--- src/rtl/timestamp_word_decoder_if.sv ---
// Bus bundle between the timestamp decoder, its upstream FWFT FIFO and the
// downstream timestamp consumer.
interface timestamp_word_decoder_if;
  localparam int unsigned WORD_W = 32;
  localparam int unsigned TS_W   = 64;

  // Upstream FWFT FIFO side
  logic              FIFO_EMPTY;
  logic [WORD_W-1:0] FIFO_DATA;
  logic              FIFO_READ;

  // Downstream timestamp valid/ready side
  logic              TS_VALID;
  logic [TS_W-1:0]   TS_DATA;
  logic              TS_READY;

  // Decoder view
  modport master (
    input  FIFO_EMPTY,
    input  FIFO_DATA,
    output FIFO_READ,
    output TS_VALID,
    output TS_DATA,
    input  TS_READY
  );

  // Environment view (FIFO and consumer)
  modport slave (
    output FIFO_EMPTY,
    output FIFO_DATA,
    input  FIFO_READ,
    input  TS_VALID,
    input  TS_DATA,
    output TS_READY
  );
endinterface

--- src/rtl/timestamp_word_decoder.sv ---
// Reassembles three-word timestamp groups popped from an FWFT FIFO into
// 64-bit timestamps and tracks foreign, sequence and monotonicity errors.
module timestamp_word_decoder #(
  parameter logic [3:0]  IDENTIFIER = 4'b0001,
  parameter int unsigned CNT_WIDTH  = 16
) (
  input  logic                 CLK,
  input  logic                 RST_N,
  input  logic                 ENABLE,
  timestamp_word_decoder_if.master bus,
  output logic [31:0]          TS_CNT,
  output logic [CNT_WIDTH-1:0] FOREIGN_CNT,
  output logic [CNT_WIDTH-1:0] SEQ_ERR_CNT,
  output logic [CNT_WIDTH-1:0] MONO_ERR_CNT
);

  localparam int unsigned PART_W = 24;
  localparam int unsigned TOP_W  = 16;
  localparam int unsigned TS_W   = 64;

  localparam logic [3:0] TYP_W1 = 4'h1;
  localparam logic [3:0] TYP_W2 = 4'h2;
  localparam logic [3:0] TYP_W3 = 4'h3;

  typedef enum logic [1:0] {
    WAIT1 = 2'd0,
    WAIT2 = 2'd1,
    WAIT3 = 2'd2
  } state_t;

  state_t               state_q,   state_d;
  logic [PART_W-1:0]    lo_q,      lo_d;
  logic [PART_W-1:0]    mid_q,     mid_d;
  logic                 ts_valid_q, ts_valid_d;
  logic [TS_W-1:0]      ts_data_q, ts_data_d;
  logic [31:0]          ts_cnt_q,  ts_cnt_d;
  logic [CNT_WIDTH-1:0] foreign_q, foreign_d;
  logic [CNT_WIDTH-1:0] seq_q,     seq_d;
  logic [CNT_WIDTH-1:0] mono_q,    mono_d;
  logic [TS_W-1:0]      last_q,    last_d;
  logic                 last_vld_q, last_vld_d;

  logic                 pop_c;
  logic                 complete_c;
  logic                 seq_err_c;
  logic                 foreign_c;
  logic                 mono_err_c;
  logic [3:0]           word_id_c;
  logic [3:0]           word_typ_c;
  logic [PART_W-1:0]    payload_c;
  logic [TS_W-1:0]      new_ts_c;

  // Saturating increment for the error counters
  function automatic logic [CNT_WIDTH-1:0] sat_inc(input logic [CNT_WIDTH-1:0] c,
                                                    input logic inc);
    if (inc && (c != '1)) begin
      return c + CNT_WIDTH'(1);
    end
    return c;
  endfunction

  // Field extraction and pop strobe; a held-back result stalls the FIFO
  always_comb begin
    word_id_c  = bus.FIFO_DATA[31:28];
    word_typ_c = bus.FIFO_DATA[27:24];
    payload_c  = bus.FIFO_DATA[23:0];
    new_ts_c   = {bus.FIFO_DATA[TOP_W-1:0], mid_q, lo_q};
    pop_c      = RST_N & ENABLE & ~bus.FIFO_EMPTY & ~(ts_valid_q & ~bus.TS_READY);
  end

  // Group-assembly FSM: next state, partial buffers and event strobes
  always_comb begin
    state_d    = state_q;
    lo_d       = lo_q;
    mid_d      = mid_q;
    complete_c = 1'b0;
    seq_err_c  = 1'b0;
    foreign_c  = 1'b0;

    if (pop_c) begin
      if (word_id_c != IDENTIFIER) begin
        foreign_c = 1'b1;
      end else begin
        case (state_q)
          WAIT1: begin
            if (word_typ_c == TYP_W1) begin
              lo_d    = payload_c;
              state_d = WAIT2;
            end else begin
              seq_err_c = 1'b1;
            end
          end
          WAIT2: begin
            if (word_typ_c == TYP_W2) begin
              mid_d   = payload_c;
              state_d = WAIT3;
            end else if (word_typ_c == TYP_W1) begin
              // A fresh first word restarts the group
              seq_err_c = 1'b1;
              lo_d      = payload_c;
              state_d   = WAIT2;
            end else begin
              seq_err_c = 1'b1;
              state_d   = WAIT1;
            end
          end
          WAIT3: begin
            if (word_typ_c == TYP_W3) begin
              // Word 3 carries only 16 timestamp bits; nonzero pad is malformed
              if (payload_c[23:16] == 8'h00) begin
                complete_c = 1'b1;
              end else begin
                seq_err_c = 1'b1;
              end
              state_d = WAIT1;
            end else if (word_typ_c == TYP_W1) begin
              seq_err_c = 1'b1;
              lo_d      = payload_c;
              state_d   = WAIT2;
            end else begin
              seq_err_c = 1'b1;
              state_d   = WAIT1;
            end
          end
          default: begin
            state_d = WAIT1;
          end
        endcase
      end
    end
  end

  // Output slot, monotonicity tracking and counters
  always_comb begin
    ts_valid_d = ts_valid_q;
    ts_data_d  = ts_data_q;
    last_d     = last_q;
    last_vld_d = last_vld_q;
    mono_err_c = 1'b0;

    if (complete_c) begin
      // Completion wins over a same-cycle acceptance so groups can stream back-to-back
      ts_valid_d = 1'b1;
      ts_data_d  = new_ts_c;
      mono_err_c = last_vld_q & (new_ts_c < last_q);
      last_d     = new_ts_c;
      last_vld_d = 1'b1;
    end else if (ts_valid_q && bus.TS_READY) begin
      ts_valid_d = 1'b0;
    end

    ts_cnt_d  = ts_cnt_q + 32'(complete_c);
    foreign_d = sat_inc(foreign_q, foreign_c);
    seq_d     = sat_inc(seq_q, seq_err_c);
    mono_d    = sat_inc(mono_q, mono_err_c);
  end

  // State and output registers with synchronous reset
  always_ff @(posedge CLK) begin
    if (!RST_N) begin
      state_q    <= WAIT1;
      lo_q       <= '0;
      mid_q      <= '0;
      ts_valid_q <= 1'b0;
      ts_data_q  <= '0;
      ts_cnt_q   <= '0;
      foreign_q  <= '0;
      seq_q      <= '0;
      mono_q     <= '0;
      last_q     <= '0;
      last_vld_q <= 1'b0;
    end else begin
      state_q    <= state_d;
      lo_q       <= lo_d;
      mid_q      <= mid_d;
      ts_valid_q <= ts_valid_d;
      ts_data_q  <= ts_data_d;
      ts_cnt_q   <= ts_cnt_d;
      foreign_q  <= foreign_d;
      seq_q      <= seq_d;
      mono_q     <= mono_d;
      last_q     <= last_d;
      last_vld_q <= last_vld_d;
    end
  end

  assign bus.FIFO_READ = pop_c;
  assign bus.TS_VALID  = ts_valid_q;
  assign bus.TS_DATA   = ts_data_q;
  assign TS_CNT        = ts_cnt_q;
  assign FOREIGN_CNT   = foreign_q;
  assign SEQ_ERR_CNT   = seq_q;
  assign MONO_ERR_CNT  = mono_q;

endmodule

--- src/flat_wrapper.sv ---
// flat-port wrapper written by rule: the top's interface ports become plain ports
module timestamp_word_decoder_flat 
#(
  parameter logic [3:0]  IDENTIFIER = 4'b0001,
  parameter int unsigned CNT_WIDTH  = 16
)
  (CLK, RST_N, ENABLE, TS_CNT, FOREIGN_CNT, SEQ_ERR_CNT, MONO_ERR_CNT, bus_FIFO_EMPTY, bus_FIFO_DATA, bus_FIFO_READ, bus_TS_VALID, bus_TS_DATA, bus_TS_READY);
  timestamp_word_decoder_if bus_i ();
  input  logic CLK;
  input  logic RST_N;
  input  logic ENABLE;
  output logic [31:0] TS_CNT;
  output logic [CNT_WIDTH-1:0] FOREIGN_CNT;
  output logic [CNT_WIDTH-1:0] SEQ_ERR_CNT;
  output logic [CNT_WIDTH-1:0] MONO_ERR_CNT;
  input wire logic [$bits(bus_i.FIFO_EMPTY)-1:0] bus_FIFO_EMPTY;
  input wire logic [$bits(bus_i.FIFO_DATA)-1:0] bus_FIFO_DATA;
  output wire logic [$bits(bus_i.FIFO_READ)-1:0] bus_FIFO_READ;
  output wire logic [$bits(bus_i.TS_VALID)-1:0] bus_TS_VALID;
  output wire logic [$bits(bus_i.TS_DATA)-1:0] bus_TS_DATA;
  input wire logic [$bits(bus_i.TS_READY)-1:0] bus_TS_READY;
  assign bus_i.FIFO_EMPTY = bus_FIFO_EMPTY;
  assign bus_i.FIFO_DATA = bus_FIFO_DATA;
  assign bus_FIFO_READ = bus_i.FIFO_READ;
  assign bus_TS_VALID = bus_i.TS_VALID;
  assign bus_TS_DATA = bus_i.TS_DATA;
  assign bus_i.TS_READY = bus_TS_READY;
  timestamp_word_decoder #(.IDENTIFIER(IDENTIFIER), .CNT_WIDTH(CNT_WIDTH)) u_core (.CLK(CLK), .RST_N(RST_N), .ENABLE(ENABLE), .bus(bus_i), .TS_CNT(TS_CNT), .FOREIGN_CNT(FOREIGN_CNT), .SEQ_ERR_CNT(SEQ_ERR_CNT), .MONO_ERR_CNT(MONO_ERR_CNT));
endmodule
--- config.mk ---
export PLATFORM = ihp-sg13g2
export DESIGN_NAME = timestamp_word_decoder_flat
export DESIGN_NICKNAME = d
export VERILOG_FILES = /design/src/rtl/timestamp_word_decoder_if.sv /design/src/rtl/timestamp_word_decoder.sv /design/src/flat_wrapper.sv
export SDC_FILE = /design/constraint.sdc
export NUM_CORES = 1
export LEC_CHECK = 0
export ABC_AREA = 1
export BUFFER_PORTS_ARGS = -buffer_cell sg13g2_buf_2
export CORE_ASPECT_RATIO = 0.7
export CORE_UTILIZATION = 45
export DETAILED_ROUTE_END_ITERATION = 12
export GPL_TIMING_DRIVEN = 0
export PLACE_DENSITY_LB_ADDON = 0.1
export SYNTH_ARGS = -nofsm -noshare
export SYNTH_HDL_FRONTEND = slang
export SYNTH_SLANG_ARGS = --single-unit
--- constraint.sdc ---
create_clock -name CLK -period 1.95 [get_ports CLK]
set_input_delay 0.39 -clock CLK [delete_from_list [all_inputs] [get_ports CLK]]
set_output_delay 0.39 -clock CLK [all_outputs]
set_load 0.01 [all_outputs]
--- ihp-sg13g2_excerpts/config.mk ---
# Excerpt of ihp-sg13g2/config.mk
# The design's config.mk overrides what is set with ?=.
export DONT_USE_CELLS += \
sg13g2_lgcp_1 \
sg13g2_sighold \
sg13g2_slgcp_1 \
sg13g2_dfrbp_2
export MIN_ROUTING_LAYER    ?= Metal2
export MAX_ROUTING_LAYER    ?= Metal5
--- ihp-sg13g2_excerpts/tech.lef ---
# Excerpt of ihp-sg13g2/lef/sg13g2_tech.lef
LAYER Metal1
  TYPE ROUTING ;
  DIRECTION HORIZONTAL ;
  PITCH 0.42 ;
  WIDTH 0.16 ;
END Metal1
LAYER Metal2
  TYPE ROUTING ;
  DIRECTION VERTICAL ;
  PITCH 0.48 ;
  WIDTH 0.20 ;
END Metal2
LAYER Metal3
  TYPE ROUTING ;
  DIRECTION HORIZONTAL ;
  PITCH 0.42 ;
  WIDTH 0.20 ;
END Metal3
LAYER Metal4
  TYPE ROUTING ;
  DIRECTION VERTICAL ;
  PITCH 0.48 ;
  WIDTH 0.20 ;
END Metal4
LAYER Metal5
  TYPE ROUTING ;
  DIRECTION HORIZONTAL ;
  PITCH 0.42 ;
  WIDTH 0.20 ;
END Metal5
# Excerpt of ihp-sg13g2/lef/sg13g2_stdcell.lef
SITE CoreSite
  CLASS CORE ;
  SIZE 0.48 BY 3.78 ;
END CoreSite
--- ihp-sg13g2_excerpts/setRC.tcl ---
# Excerpt of ihp-sg13g2/setRC.tcl
# kohm/um and pF/um, for estimates until the routed wires are extracted.
set_layer_rc -layer Metal2 -resistance 2.53519E-03 -capacitance 1.69121E-04
set_layer_rc -layer Metal3 -resistance 1.54329E-03 -capacitance 1.82832E-04
set_layer_rc -layer Metal4 -resistance 6.31424E-04 -capacitance 1.66454E-04
set_layer_rc -layer Metal5 -resistance 6.84051E-04 -capacitance 8.57431E-05
set_wire_rc -signal -resistance 2.07259E-03 -capacitance 1.73072E-04
set_wire_rc -clock -resistance 2.48603E-03 -capacitance 1.44812E-04
--- ihp-sg13g2_excerpts/cells.lib ---
/* Excerpt of the cell library that the flow read, with its values unchanged. Cells: for some kinds
   of gate, the type with the most total area after synthesis (run 1). It also covers part of the
   worst setup path after layout (run 1). Delay tables are given for some arcs of that path, cut to
   the rows and columns near its slews and loads. The other tables are samples, cut to their first
   index points. Other cells, attributes and tables are omitted. */
/* ihp-sg13g2/lib/sg13g2_stdcell_typ_1p20V_25C.lib */
library (sg13g2_stdcell_typ_1p20V_25C) {
  delay_model : table_lookup;
  capacitive_load_unit (1,pf);
  leakage_power_unit : "1pW";
  time_unit : "1ns";
  voltage_unit : "1V";
  nom_temperature : 25;
  nom_voltage : 1.2;
  operating_conditions (sg13g2_stdcell_typ_1p20V_25C) {
    process : 1;
    temperature : 25;
    voltage : 1.2;
  }
  lu_table_template (TIMING_DELAY_7x7ds1) {
    variable_1 : input_net_transition;
    variable_2 : total_output_net_capacitance;
  }
  power_lut_template (passive_POWER_7x1ds1) {
    variable_1 : input_transition_time;
  }
  cell (sg13g2_a21oi_1) {
    area : 9.072;
    cell_leakage_power : 114.477;
    pin (Y) {
      direction : "output";
      function : "!((A1*A2)+B1)";
      max_capacitance : 0.3;
    }
    pin (A1) {
      direction : "input";
      capacitance : 0.00301392;
    }
    pin (A2) {
      direction : "input";
      capacitance : 0.00304949;
    }
    pin (B1) {
      direction : "input";
      capacitance : 0.00287829;
    }
  }
  cell (sg13g2_buf_1) {
    area : 7.2576;
    pin (X) {
      direction : "output";
      function : "A";
      max_capacitance : 0.3;
      timing () {
        related_pin : "A";
        timing_sense : positive_unate;
        timing_type : combinational;
        cell_fall (TIMING_DELAY_7x7ds1) {
          index_1 ("0.0186, 0.0966");
          index_2 ("0.001, 0.0234");
          values ( \
            "0.0526983, 0.107891", \
            "0.0854813, 0.142136" \
          );
        }
      }
    }
    pin (A) {
      direction : "input";
      capacitance : 0.00226339;
    }
  }
  cell (sg13g2_dfrbpq_1) {
    area : 48.9888;
    cell_leakage_power : 510.516;
    pin (Q) {
      direction : "output";
      function : "IQ";
      max_capacitance : 0.3;
    }
    pin (CLK) {
      direction : "input";
      capacitance : 0.00276968;
      internal_power () {
        rise_power (passive_POWER_7x1ds1) {
          index_1 ("0.0186, 0.0966, 0.174");
          values ( \
            "0.0110468, 0.0106605, 0.0106869" \
          );
        }
      }
    }
    pin (D) {
      direction : "input";
      capacitance : 0.00141962;
    }
    pin (RESET_B) {
      direction : "input";
      capacitance : 0.00508666;
    }
    ff (IQ,IQN) {
      clear : "RESET_B'";
      clocked_on : "CLK";
      next_state : "D";
    }
  }
  cell (sg13g2_inv_1) {
    area : 5.4432;
    cell_leakage_power : 63.0032;
    pin (Y) {
      direction : "output";
      function : "!(A)";
      max_capacitance : 0.3;
    }
    pin (A) {
      direction : "input";
      capacitance : 0.00286745;
    }
  }
  cell (sg13g2_inv_4) {
    area : 10.8864;
    pin (Y) {
      direction : "output";
      function : "!(A)";
      max_capacitance : 1.2;
      timing () {
        related_pin : "A";
        timing_sense : negative_unate;
        timing_type : combinational;
        cell_fall (TIMING_DELAY_7x7ds1) {
          index_1 ("0.0186, 0.0966");
          index_2 ("0.001, 0.0936, 0.156");
          values ( \
            "0.0162646, 0.0721143, 0.106943", \
            "0.0319803, 0.117677, 0.155566" \
          );
        }
      }
    }
    pin (A) {
      direction : "input";
      capacitance : 0.0112211;
    }
  }
  cell (sg13g2_nand2_2) {
    area : 10.8864;
    pin (Y) {
      direction : "output";
      function : "!(A*B)";
      max_capacitance : 0.6;
      timing () {
        related_pin : "A";
        timing_sense : negative_unate;
        timing_type : combinational;
        cell_rise (TIMING_DELAY_7x7ds1) {
          index_1 ("0.0186, 0.0966");
          index_2 ("0.001, 0.0468");
          values ( \
            "0.0204448, 0.0866931", \
            "0.0389719, 0.129352" \
          );
        }
      }
    }
    pin (A) {
      direction : "input";
      capacitance : 0.00559162;
    }
    pin (B) {
      direction : "input";
      capacitance : 0.00571313;
    }
  }
  cell (sg13g2_nor2_2) {
    area : 10.8864;
    pin (Y) {
      direction : "output";
      function : "!(A+B)";
      max_capacitance : 0.3;
      timing () {
        related_pin : "A";
        timing_sense : negative_unate;
        timing_type : combinational;
        cell_rise (TIMING_DELAY_7x7ds1) {
          index_1 ("0.0186, 0.0966");
          index_2 ("0.001, 0.0234");
          values ( \
            "0.0393946, 0.106203", \
            "0.0627281, 0.136898" \
          );
        }
      }
    }
    pin (A) {
      direction : "input";
      capacitance : 0.00580332;
    }
    pin (B) {
      direction : "input";
      capacitance : 0.00560432;
    }
  }
  cell (sg13g2_o21ai_1) {
    area : 9.072;
    cell_leakage_power : 126.64;
    pin (Y) {
      direction : "output";
      function : "!((A1+A2)*B1)";
      max_capacitance : 0.3;
    }
    pin (A1) {
      direction : "input";
      capacitance : 0.00337155;
    }
    pin (A2) {
      direction : "input";
      capacitance : 0.0033406;
    }
    pin (B1) {
      direction : "input";
      capacitance : 0.00320963;
    }
  }
}
* Yosys cells after proc, flatten, opt, wreduce, memory -nomap -nowiden *
Index checks and enable logic that the tools add are counted.

cells by class
  add/subtract/negate cells = 4
  equality and inequality tests = 12
  reduce and logical (&&, ||, !) cells = 11
  bitwise logic cells = 9
  magnitude comparators = 1
  mux-type cells = 32

operator list
  cell                                                   number
  two-way mux 24 bit                                     3
  case mux 24 bit (3 select lines)                       1
  less-than comparator 64 bit                            1
  adder 16 x 1 -> 16 bit, second input constant          3
  two-way mux 16 bit                                     3
  inequality test 16 bit, second input constant          3
  adder 32 x 1 -> 32 bit                                 1
  two-way mux 1 bit                                      21
  == test 4 x 2 -> 1 bit, second input constant          2
  logical NOT 8 bit                                      1
  case mux 2 bit (3 select lines)                        1
  bitwise AND 1 bit                                      5
  AND reduction 5 bit                                    1
  == test 4 x 1 -> 1 bit, second input constant          1
  logical AND 1 bit                                      4
  two-way mux 2 bit                                      2
  inequality test 2 bit, second input constant           2
  inequality test 4 x 1 -> 1 bit, second input constant  1
  NOT 1 bit                                              4
  AND reduction 4 bit                                    1
  case mux 1 bit (3 select lines)                        1
  AND reduction 3 bit                                    1
  nonzero test 3 bit                                     1
  == test 2 x 1 -> 1 bit, second input constant          1
  other kinds (4)                                        4

storage, ports and cells
  output and inout bits = 146
  input port bits = 37
  word-level logic and storage cells = 79
  register bits = 196

* Longest topological paths before layout *
Gate-level depths: netlist (run 1).

  word-level depth = 9
  gate-level depth with buffers = 26
  depth with buffers taken out = 25

* Worst setup path before layout (run 1) *
Ideal clock, no wire load.

  path type = in2reg
  start = input RST_N
  end = register u_core.ts_cnt_q[30], in the netlist u_core.TS_CNT[30]
  buffers on the path = 1
  library setup time = 0.128 ns
  path slack = -0.032 ns
  arrival = 1.854 ns
  stages on the path = 15
  data required time = 1.822 ns
  cell sequence = buf_8 -> nand2_2 -> inv_1 -> nand3_1 -> nor2_2 -> nand2_2 -> nor3_2 -> nand4_1 -> nor3_1 -> nand4_1 -> nor3_2 -> nand3_1 -> nor3_2 -> a21oi_1 -> nor3_2

on the way
  cells in the longest elaborated chain, start to end = 5

RTL lines
  element                          RTL line                       text
  from (decl)                      flat_wrapper.sv:10             input logic RST_N;
  bitwise AND 1 bit (3 in series)  timestamp_word_decoder.sv:68   pop_c = RST_N & ENABLE & ~bus.FIFO_EMPTY & ~(ts_valid_q & ~bus.TS_READY);
  two-way mux 1 bit                timestamp_word_decoder.sv:80   if (pop_c) begin
  adder 32 x 1 -> 32 bit           timestamp_word_decoder.sv:152  ts_cnt_d = ts_cnt_q + 32'(complete_c);
  to (signal assigned)             timestamp_word_decoder.sv:178  ts_cnt_q <= ts_cnt_d;
  to (decl)                        timestamp_word_decoder.sv:36   logic [31:0] ts_cnt_q, ts_cnt_d;

Several ways; a longest one is shown, not always the timed one.
A chain may end at the register's enable or synchronous reset.

* Final worst setup path (run 1) *
  start = register u_core.mono_q[0], in the netlist u_core.MONO_ERR_CNT[0]
  end = register u_core.mono_q[7], in the netlist u_core.MONO_ERR_CNT[7]

on the way
  cells in the longest elaborated chain, start to end = 3
  elaborated cells on any way between the ends = 5
  classes of those cells = 1 x add/sub; 1 x eq/ne; 2 x mux; 1 x reduce/logical

RTL lines
  element                                                         RTL line                       text
  from (decl)                                                     timestamp_word_decoder.sv:39   logic [CNT_WIDTH-1:0] mono_q, mono_d;
  from (signal assigned)                                          timestamp_word_decoder.sv:181  mono_q <= mono_d;
  branches (longest 3 deep; another with adder 16 x 1 -> 16 bit)  n/a

Parallel ways; which one is timed is not known. The select of a mux whose other input is x is not followed.

* The excerpt's cells in the synthesized netlist (run 1) *
instances and area
  cell                           number  area (um^2)
  dfrbpq_1                       196     9601.8
  a21oi_1                        164     1487.8
  o21ai_1                        133     1206.6
  inv_1                          190     1034.2
  buf_1                          45      326.6
  nor2_2                         9       98.0
  nand2_2                        7       76.2
  inv_4                          1       10.9
  types not in the excerpt (23)  516     4531.3
  all cells                      1261    18373.4

* Slew, load and delay along the final worst setup path (run 1) *
Loads are pin plus wire capacitance. Wire resistance can move a delay away from a plain table lookup.

launch
  path type = reg2reg
  clock arrival at the launching flip-flop = 0.3728 ns

arc by arc
  cell      timing arc  edge in and out  input wire delay (ns)  input transition (ns)  fanout  load (pF)  arc delay (ns)
  dfrbpq_2  CLK to Q    rise to rise     0.0000                 0.0278                 4       0.0196     0.2010
  nand2_2   B to Y      rise to fall     0.0003                 0.0521                 2       0.0117     0.0684
  nor2_2    A to Y      fall to rise     0.0000                 0.0504                 2       0.0097     0.0761
  nand2_2   A to Y      rise to fall     0.0001                 0.0628                 2       0.0151     0.0741
  nor2_2    A to Y      fall to rise     0.0003                 0.0617                 2       0.0158     0.0990
  nand2_2   A to Y      rise to fall     0.0003                 0.0860                 2       0.0105     0.0703
  nor2_2    B to Y      fall to rise     0.0001                 0.0526                 2       0.0145     0.0845
  nand2_2   A to Y      rise to fall     0.0001                 0.0795                 2       0.0149     0.0793
  nor2_2    A to Y      fall to rise     0.0002                 0.0659                 2       0.0147     0.0970
  nand2_2   A to Y      rise to fall     0.0004                 0.0838                 2       0.0119     0.0731
  nor2_2    B to Y      fall to rise     0.0001                 0.0580                 2       0.0112     0.0754
  nand2_2   A to Y      rise to fall     0.0002                 0.0672                 2       0.0127     0.0696
  nor2_2    A to Y      fall to rise     0.0001                 0.0553                 2       0.0136     0.0898
  nand2_2   A to Y      rise to fall     0.0002                 0.0756                 2       0.0104     0.0666
  nor2_2    A to Y      fall to rise     0.0002                 0.0505                 2       0.0122     0.0836
  a21oi_2   A1 to Y     rise to fall     0.0001                 0.0721                 1       0.0075     0.0703
  nand2_2   A to Y      fall to rise     0.0001                 0.0493                 2       0.0200     0.0589
  inv_4     A to Y      rise to fall     0.0003                 0.0693                 2       0.0219     0.0433
  buf_16    A to X      fall to fall     0.0003                 0.0303                 5       0.0553     0.0783
  buf_16    A to X      fall to fall     0.0004                 0.0260                 2       0.0219     0.0703
  buf_1     A to X      fall to fall     0.0002                 0.0203                 2       0.0104     0.0765
  nand3_1   A to Y      fall to rise     0.0000                 0.0407                 1       0.0068     0.0501
  nand2_1   A to Y      rise to fall     0.0001                 0.0534                 1       0.0069     0.0674
  nor2_2    A to Y      fall to rise     0.0001                 0.0753                 1       0.0080     0.0789

at the end point
  arrival = 2.2789 ns
  data required time = 2.2000 ns
  path slack = -0.0790 ns

==> results of run 1 <==
## per-stage QoR
step	hold slack [ns]	power (mW)	utilization	instances	instance area, sq um
2_1_floorplan	0.278	5.62	-	1456	19800
3_3_place_gp	0.293	5.71	0.535	1637	21500
3_5_place_dp	0.301	5.72	0.545	1688	21800
4_1_cts	0.205	9.42	0.590	1765	23700
5_1_grt	0.213	9.63	0.606	1799	24300
6_report	0.231	9.39	0.606	1799	24300
## repair_timing
action                                  CTS  global route
gates resized for setup                  28            62
pin swaps                                13            39
endpoints found under the setup margin   59            63
setup buffers                            25            35
## metal layers
layer | GRT usage | up-vias
Metal5 | 0 | -
Metal3 | 0.191 | 181
Metal1 | - | 5209
Metal2 | 0.227 | 4391
Metal4 | 0 | 0
## power by group through the flow
stage	Combinational, mW	Sequential [mW]	Clock [mW]
floorplan	0.123	5.49	0
global placement	0.213	5.49	0
detailed placement	0.227	5.49	0
CTS	0.230	5.44	3.75
global route	0.271	5.44	3.92
finish	0.240	5.44	3.71
## how the worst min path moves through the flow
stage | startpoint | end | slack (ns) | cells past startpoint
final | bus_FIFO_DATA[16] | u_core.lo_q[16] | 0.23 | 3
after global routing | bus_FIFO_DATA[16] | u_core.lo_q[16] | 0.21 | 3
after CTS | bus_FIFO_DATA[16] | u_core.lo_q[16] | 0.21 | 3
after detailed placement | u_core.TS_CNT[15] | u_core.TS_CNT[15] | 0.30 | 2
after global placement | u_core.MONO_ERR_CNT[12] | u_core.MONO_ERR_CNT[12] | 0.29 | 2
after floorplan | u_core.last_vld_q | u_core.last_vld_q | 0.28 | 2
## cells in the final DEF, fill, tap and decap left out, drive strengths merged, types with 13 or more instances in the layout
master,netlist,layout
nor2,126,126
nand4,18,18
dfrbpq,196,196
nor3,59,59
nor2b,33,33
nor4,13,13
inv,191,195
o21ai,133,133
nand2,148,148
nand3,40,40
buf,51,390
nand2b,21,21
a22oi,28,28
a21oi,164,164
tiehi,1,196
## registers in the layout, indices dropped and copies added (netlist names)
register / count
u_core.bus.TS_DATA: 64
u_core.TS_CNT: 32
u_core.lo_q: 24
u_core.mid_q: 24
u_core.FOREIGN_CNT: 16
u_core.MONO_ERR_CNT: 16
u_core.SEQ_ERR_CNT: 16
u_core.state_q: 2
u_core.bus.TS_VALID: 1
u_core.last_vld_q: 1
## kinds of logic (layout without fill, tap and decap cells)
kind of cell,Yosys count,count (layout)
compound gates,326,326
xor+xnor,13,13
buf+inv,242,585
flops,196,196
other cells,1,196
simple gates,483,483
## area by class of cell
cell class / instances / share of cell area
Sequential cell: 196 / 0.396
Tie cell: 196 / 0.0586
Multi-Input combinational cell: 822 / 0.309
Timing Repair Buffer: 292 / 0.112
Inverter: 191 / 0.0432
Clock inverter: 4 / 0.000896
Clock buffer: 49 / 0.0619
Buffer: 49 / 0.0187
## Yosys cell counts, types with 2 or more instances
cell type	count	area share
a21oi_1	164	0.081
a22oi_1	28	0.017
and2_1	7	0.0035
and3_1	9	0.0062
and4_1	2	0.0016
buf_1	45	0.018
buf_2	4	0.0020
dfrbpq_1	196	0.52
inv_1	190	0.056
nand2_1	141	0.056
nand2_2	7	0.0041
nand2b_1	20	0.0099
nand3_1	40	0.020
nand3b_1	6	0.0041
nand4_1	18	0.011
nor2_1	117	0.046
nor2_2	9	0.0053
nor2b_1	33	0.016
nor3_1	53	0.026
nor3_2	6	0.0053
nor4_1	13	0.0077
o21ai_1	133	0.066
xnor2_1	12	0.0095
## critical path: stages (launching register included)
cell      delay, ns
dfrbpq_2       0.20
nand2_2        0.07
nor2_2         0.08
nand2_2        0.07
nor2_2         0.10
nand2_2        0.07
nor2_2         0.08
nand2_2        0.08
nor2_2         0.10
nand2_2        0.07
nor2_2         0.08
nand2_2        0.07
nor2_2         0.09
nand2_2        0.07
nor2_2         0.08
a21oi_2        0.07
nand2_2        0.06
inv_4          0.04
buf_16         0.08
buf_16         0.07
buf_1          0.08
nand3_1        0.05
nand2_1        0.07
nor2_2         0.08
==> results.sh, run 1 <==
export IMPL_powerDensity_nw_per_um2=387
export IMPL_power_share_sequential=0.580
export IMPL_p_sw_mw=1.44
export IMPL_grt_overflow=0
export IMPL_wl_metal3_microns=22500
export IMPL_top_layer="Metal4"
export IMPL_finalCritPeriodShare=1.04
export IMPL_tightest_slew_ns=0.373
export IMPL_yosys_register_bits=196
export IMPL_multi_input_area_sq_um=7520
export IMPL_synth_warnings=1
export IMPL_worstRegToRegCells=23
export IMPL_first_global_vias=9886
export IMPL_path_clk_slew_ns=0.03
export IMPL_cp_arrival_ns=2.28
export IMPL_io_buffers=181
export IMPL_status="complete, but fails checks"
export IMPL_synth_compound_area_frac=0.164
export IMPL_crit_end="u_core.MONO_ERR_CNT[7]"
export IMPL_antenna_cells=0
export IMPL_cts_tree="done"
export IMPL_setup_viol=6
export IMPL_dieArea_sq_um=56400
export IMPL_finClkSkew_ns=0.00632
export IMPL_area_delta_synth_final_pct=32.2
export IMPL_place_gp_congestion=0.573
export IMPL_endpoint_kind="register"
export IMPL_synth_comb_area_leader="simple AND/OR/NAND/NOR gates"
export IMPL_drt_iter0_markers=304
export IMPL_clock_path_buffers=3
export IMPL_synth_simple_area_share=0.224
export IMPL_pre_cts_ws_ns=-0.697
export IMPL_tapCellCount=0
export IMPL_die_h_microns=204
export IMPL_max_slew_margin=0.851
export IMPL_grt_pass1_wl_microns=67300
export IMPL_synth_xor_xnor_area_share=0.0103
export IMPL_cts_sinks=196
export IMPL_die_x_microns=277
export IMPL_synth_flop_cell="dfrbpq_1"
export IMPL_synth_area_mux_share=0
export IMPL_hold_violations=0
export IMPL_fin_nets=1834
export IMPL_slew_violations=0
export IMPL_metal2Wirelength_microns=22400
export IMPL_layout_setup_ws_ns=-0.0790
export IMPL_antenna_found_initial=0
export IMPL_r2r_start="u_core.MONO_ERR_CNT[0]"
export IMPL_start_kind="register"
export IMPL_numCtsBuffers=49
export IMPL_internal_power_mw=7.95
export IMPL_crit_path_start="u_core.MONO_ERR_CNT[0]"
export IMPL_start_util=0.458
export IMPL_fin_crit_ns=2.03
export IMPL_synth_cell_type_count=31
export IMPL_r2r_end="u_core.MONO_ERR_CNT[7]"
export IMPL_required_ns=2.20
export IMPL_globalRouteTotalUtil=0.104
export IMPL_failed_checks="max-fanout violations, negative setup slack"
export IMPL_io_pins=183
export IMPL_max_freq_mhz=493
export IMPL_num_fill_cells=2195
export IMPL_root_buffer="buf_8"
export IMPL_routed_wirelength_microns=45700
export IMPL_rows=44
export IMPL_rsz0062_at_grt="true"
export IMPL_ys_seq_area_frac=0.523
export IMPL_viasPerCell=5.44
export IMPL_min_path_type="in2reg"
export IMPL_hpwl_microns=36100
export IMPL_swShare=0.154
export IMPL_fin_setup_tns_ns=-0.200
export IMPL_drive_above_1_share=0.184
export IMPL_comb_power_share=0.026
export IMPL_ctsHoldBuffers=0
export IMPL_critical_path_class="reg2reg"
export IMPL_avgSynthCellArea_sq_um=14.6
export IMPL_grt_max_degree=17
export IMPL_max_cap_viol_count=0
export IMPL_design_core_area_sq_um=40100
export IMPL_clkLatencyLatePin_ns=0.38
export IMPL_rrSetupSlack_ns=-0.08
export IMPL_drv_fanout=1
export IMPL_wl_metal4_microns=910
export IMPL_vias=9781
export IMPL_netlist_instances=1261
export IMPL_syn_area_sq_um=18400
export IMPL_drtAntennaViolNets=0
export IMPL_dr_pass1_iters=4
export IMPL_p_clk_frac=0.395
export IMPL_drc=0
export IMPL_p_leak_nw=1110
export IMPL_ir_worst_vdd_v=0.00551
export IMPL_htree_levels=5
export IMPL_final_seq_area_sq_um=9610
export IMPL_cp_max_fo=5
export IMPL_routedWlPerCell_microns=25.4
Note: power is estimated with default switching activity, not from simulation.
==> inputs of run 2 (changes only) <==
Settings changed: CORE_ASPECT_RATIO 0.7 to 1.1.
Clock period 1.95 ns to 2.6 ns, I/O delays scaled along.
==> results.sh, run 2 (synthesized netlist as in run 1, its figures left out) <==
export IMPL_status="complete, but fails checks"
export IMPL_failed_checks="max-fanout violations"
export IMPL_clkLatencyLatePin_ns=0.38
export IMPL_start_util=0.460
export IMPL_grt_max_degree=17
export IMPL_viasPerCell=5.54
export IMPL_drv_fanout=1
export IMPL_endpoint_kind="register"
export IMPL_final_common_cell="tiehi"
export IMPL_top_usage_layer="Metal2"
export IMPL_num_fill_cells=2274
export IMPL_required_ns=2.85
export IMPL_dr_pass1_iters=5
export IMPL_slew_violations=0
export IMPL_grtUsagemetal4=0.000767
export IMPL_numCtsBuffers=49
export IMPL_final_cell_mix="tiehi, dfrbpq_1, inv_1"
export IMPL_fin_crit_ns=2.34
export IMPL_grt_pass1_wl_microns=65900
export IMPL_die_h_microns=247
export IMPL_dieArea_sq_um=56200
export IMPL_max_cap_viol_count=0
export IMPL_io_buffers=181
export IMPL_fin_area_sq_um=23400
export IMPL_cp_max_fo=8
export IMPL_powerDensity_nw_per_um2=301
export IMPL_vias=9637
export IMPL_hpwl_microns=35700
export IMPL_fin_setup_tns_ns=0
export IMPL_wl_metal4_microns=1560
export IMPL_globalRouteTotalUtil=0.103
export IMPL_use_metal2=0.266
export IMPL_tightest_slew_ns=0.330
export IMPL_place_gp_congestion=0.540
export IMPL_tapCellCount=0
export IMPL_antenna_found_initial=0
export IMPL_ir_worst_vdd_v=0.00890
export IMPL_drt_iter0_markers=637
export IMPL_max_freq_mhz=428
export IMPL_cts_sinks=196
export IMPL_cp_arrival_ns=2.58
export IMPL_max_slew_margin=0.868
export IMPL_routed_wirelength_microns=43800
export IMPL_start_kind="input pin"
export IMPL_fin_nets=1776
export IMPL_grt_use_metal3=0.154
export IMPL_cts_tree="done"
export IMPL_metal2Wirelength_microns=23800
export IMPL_grt_overflow=0
export IMPL_drc=0
export IMPL_drive_above_1_share=0.155
export IMPL_critical_path_class="in2reg"
export IMPL_p_leak_nw=1130
export IMPL_finClkSkew_ns=0.00722
export IMPL_final_util=0.585
export IMPL_rows=55
export IMPL_area_delta_synth_final_pct=27.1
export IMPL_rsz0062_at_grt="false"
export IMPL_hold_violations=0
export IMPL_dpl_cell_area_sq_um=21800
export IMPL_design_core_area_sq_um=39900
export IMPL_clock_path_buffers=3
export IMPL_io_pins=183
export IMPL_root_buffer="buf_8"
export IMPL_wl_metal3_microns=18400
export IMPL_finalCritPeriodShare=0.899
export IMPL_die_x_microns=228
export IMPL_routedWlPerCell_microns=25.2
export IMPL_antenna_cells=0
export IMPL_min_path_type="reg2reg"
export IMPL_htree_levels=5
export IMPL_largest_reg_flops=64
export IMPL_cts_setup_buffers=0
export IMPL_path_clk_slew_ns=0.03
export IMPL_setup_viol=0
export IMPL_first_global_vias=9533
export IMPL_drtAntennaViolNets=0
run 2: cell count changes in the layout (fill, tap and decap cells not counted), sizes merged:
cell and delta:
buf -58
run 2: cell type report:
class,count,area (sq um),area share
inverter,191,1050,0.0447
timing repair buffer,232,2020,0.0863
clock buffer,49,1500,0.0644
buffer,51,401,0.0172
tie,196,1420,0.0609
clock inverter,4,21.8,0.000932
sequential,196,9600,0.411
multi-input combinational,822,7340,0.314
run 2: power by group:
| group | internal (mW) | switching, mW |
|---|---|---|
| clock network | 1.83 | 0.934 |
| registers | 4.08 | 0.000768 |
| logic | 0.0433 | 0.128 |
| total | 5.96 | 1.06 |
run 2: worst max-delay path, stage by stage:
cell      delay, ns
buf_2          0.06
nor2_1         0.06
nand3b_1       0.17
nor2_2         0.22
nand4_1        0.13
buf_2          0.13
buf_1          0.20
nor4_1         0.28
nand4_1        0.22
nor3_2         0.18
and3_1         0.15
buf_1          0.11
nand2_1        0.08
a21oi_1        0.07
run 2: worst paths after layout:
| check | from | endpoint | slack [ns] | cells past startpoint |
|---|---|---|---|---|
| hold reg to reg | u_core.TS_CNT[15] | u_core.TS_CNT[15] | 0.30 | 2 |
| hold / removal | u_core.TS_CNT[15] | u_core.TS_CNT[15] | 0.30 | 2 |
| setup reg to reg | u_core.bus.TS_VALID | u_core.TS_CNT[13] | 0.33 | 13 |
| setup / recovery | bus_FIFO_DATA[30] | u_core.TS_CNT[13] | 0.26 | 14 |
run 2: through the flow:
| stage | total power [mW] | instances | hold slack [ns] | worst slack (ns) |
|---|---|---|---|---|
| 2_1_floorplan | 4.21 | 1456 | 0.278 | 0.488 |
| 3_3_place_gp | 4.28 | 1637 | 0.291 | -0.0250 |
| 3_5_place_dp | 4.29 | 1688 | 0.296 | -0.127 |
| 4_1_cts | 7.05 | 1741 | 0.307 | 0.0417 |
| 5_1_grt | 7.20 | 1741 | 0.319 | 0.0299 |
| 6_report | 7.02 | 1741 | 0.304 | 0.263 |
run 2: metal layers:
layer / part of all wire / up-vias
Metal2: 0.54 / 4307
Metal1: - / 5076
Metal3: 0.42 / 254
Metal4: 0.036 / 0
Metal5: 0 / -
run 2: repair_timing:
item / CTS / global route
setup endpoints to repair: 0 / 14
hold buffers: 0 / 0
resized for setup: 0 / 9
hold endpoints to repair: 0 / 0
==> inputs of run 3 (changes only) <==
Settings changed: ABC_AREA 1 to default, CORE_ASPECT_RATIO 1.1 to default.
Clock period 2.6 ns to 2.1 ns, I/O delays scaled along.
==> results.sh, run 3 <==
export IMPL_status="complete, but fails checks"
export IMPL_failed_checks="max-fanout violations"
export IMPL_path_clk_slew_ns=0.03
export IMPL_rows=53
export IMPL_worst_hold_slack_ns=0.246
export IMPL_ir_worst_vdd_v=0.00764
export IMPL_cp_slowest_cell="nor4_1"
export IMPL_finalCritPeriodShare=0.977
export IMPL_synth_cell_type_count=31
export IMPL_drv_fanout=1
export IMPL_rsz0062_at_grt="true"
export IMPL_grt_pass1_wl_microns=65700
export IMPL_clock_path_buffers=3
export IMPL_place_gp_congestion=0.532
export IMPL_design_core_area_sq_um=40800
export IMPL_yosys_register_bits=196
export IMPL_drc=0
export IMPL_fin_nets=1732
export IMPL_htree_levels=5
export IMPL_die_h_microns=239
export IMPL_clkLatencyLatePin_ns=0.38
export IMPL_cp_cell_sequence="nand2b_1 > o21ai_1 > a21o_1 > o21ai_1 > a221oi_1 > nor4_1 > a21oi_1 > a221oi_1 > buf_2 > buf_2 > nand4_1 > mux2_1"
export IMPL_max_freq_mhz=487
export IMPL_synth_most_common_cell="dfrbpq_1"
export IMPL_ctsHoldBuffers=0
export IMPL_dieArea_sq_um=57200
export IMPL_path_delay_family="compound AO/OA/AOI/OAI gates"
export IMPL_ys_seq_area_frac=0.512
export IMPL_vias=9200
export IMPL_netlist_instances=1174
export IMPL_rrSetupSlack_ns=0.05
export IMPL_final_cells=1697
export IMPL_yosysTopAreaCellShare=0.512
export IMPL_dr_pass1_iters=5
export IMPL_fin_area_sq_um=24500
export IMPL_hpwl_microns=34200
export IMPL_viasPerCell=5.42
export IMPL_antenna_cells=0
export IMPL_syn_area_sq_um=18800
export IMPL_setup_viol=0
export IMPL_root_buffer="buf_8"
export IMPL_grt_overflow=0
export IMPL_avgSynthCellArea_sq_um=16.0
export IMPL_final_common_cell="tiehi"
export IMPL_num_fill_cells=2230
export IMPL_fin_setup_tns_ns=0
export IMPL_drt_iter0_markers=455
export IMPL_synth_warnings=1
export IMPL_die_x_microns=239
export IMPL_synth_flop_cell="dfrbpq_1"
export IMPL_fin_crit_ns=2.05
export IMPL_endpoint_kind="register"
export IMPL_required_ns=2.35
export IMPL_dpl_cell_area_sq_um=22200
export IMPL_tapCellCount=0
export IMPL_area_delta_synth_final_pct=30.5
export IMPL_hold_violations=0
export IMPL_io_buffers=177
export IMPL_critical_path_class="reg2reg"
export IMPL_slew_violations=0
export IMPL_cp_arrival_ns=2.31
export IMPL_routedWlPerCell_microns=25.8
export IMPL_io_pins=183
export IMPL_largest_reg_flops=64
export IMPL_critical_path_buf_inv_count=2
export IMPL_drive_above_1_share=0.177
export IMPL_final_cell_mix="tiehi, buf_2, dfrbpq_1"
export IMPL_min_path_type="in2reg"
export IMPL_start_kind="register"
export IMPL_routed_wirelength_microns=43800
export IMPL_placed_cells=1592
export IMPL_antenna_found_initial=0
export IMPL_max_stage_delay_ns=0.31
export IMPL_powerDensity_nw_per_um2=355
export IMPL_drtAntennaViolNets=0
export IMPL_start_util=0.460
export IMPL_synthTopCellsByArea="dfrbpq_1, nand2b_1, a21oi_1"
export IMPL_numCtsBuffers=49
export IMPL_first_global_vias=9255
export IMPL_max_cap_viol_count=0
export IMPL_cp_max_fo=4
export IMPL_cts_sinks=196
export IMPL_synthTopCellsByCount="dfrbpq_1, nand2b_1, nand2_1"
export IMPL_tightest_slew_ns=0.319
export IMPL_cts_tree="done"
export IMPL_grt_max_degree=17
export IMPL_yosysTopAreaCell="dfrbpq_1"
export IMPL_globalRouteTotalUtil=0.101
export IMPL_finClkSkew_ns=0.0140
export IMPL_p_leak_nw=1140
export IMPL_max_slew_margin=0.873
-- run 3: logic make-up (layout without fill, tap and decap cells) --
kind of cell / after synthesis / count (layout) / synth area share
AO/OA/AOI/OAI: 179 / 179 / 0.0919
other: 1 / 196 / 0.000387
buffers and inverters: 124 / 452 / 0.0437
AND/OR/NAND/NOR: 561 / 561 / 0.260
multiplexers: 27 / 27 / 0.0261
flip-flops: 196 / 196 / 0.512
XOR/XNOR: 86 / 86 / 0.0665
-- run 3: worst register-to-register path, delay by kind of cell, from the launching register on --
kind | cells | stage delay [ns]
buffers and inverters | 2 | 0.29
AND/OR/NAND/NOR | 3 | 0.54
AO/OA/AOI/OAI | 6 | 0.73
multiplexers | 1 | 0.15
flip-flops | 1 | 0.21
-- run 3: worst paths after layout --
kind                              to  depth (start not counted)                    start
max          u_core.MONO_ERR_CNT[12]                         12   u_core.bus.TS_DATA[43]
min                  u_core.lo_q[19]                          3        bus_FIFO_DATA[19]
max reg2reg  u_core.MONO_ERR_CNT[12]                         12   u_core.bus.TS_DATA[43]
min reg2reg  u_core.MONO_ERR_CNT[15]                          2  u_core.MONO_ERR_CNT[15]
-- run 3: cell type report --
type | count | area [sq um] | area share
sequential | 196 | 9630 | 0.393
clock inverter | 4 | 21.8 | 0.000889
buffer | 58 | 519 | 0.0212
clock buffer | 49 | 1500 | 0.0614
tie | 196 | 1420 | 0.0581
timing repair buffer | 279 | 2570 | 0.105
inverter | 62 | 350 | 0.0143
multi-input combinational | 853 | 8480 | 0.346
-- run 3: metrics by stage --
stage | util | setup slack, ns | power (mW)
after detailed placement | 0.543 | -1.14 | 5.29
after CTS | 0.591 | -0.0332 | 8.73
final | 0.601 | 0.0474 | 8.69
after global routing | 0.601 | -0.128 | 8.92
after floorplan | - | -0.189 | 5.20
after global placement | 0.535 | -0.814 | 5.28
-- run 3: timing repair --
| item | in CTS | in global routing |
|---|---|---|
| resized for setup | 36 | 45 |
| pin swaps | 20 | 53 |
| setup buffers | 34 | 32 |
| endpoints found under the setup margin | 62 | 81 |
-- run 3: per-layer routing --
metal   vias to the layer above  global-route usage  wire, microns
Metal5                        -                   0              0
Metal4                        0            0.000993           1420
Metal3                      173               0.155          18800
Metal2                     4152               0.258          23600
Metal1                     4875                   -              -
-- run 3: report_power, final --
| part | switching [mW] | total [mW] | internal (mW) |
|---|---|---|---|
| Sequential | 0.00119 | 5.06 | 5.06 |
| Combinational | 0.146 | 0.197 | 0.0506 |
| Clock | 1.16 | 3.43 | 2.27 |
| Total | 1.31 | 8.69 | 7.37 |
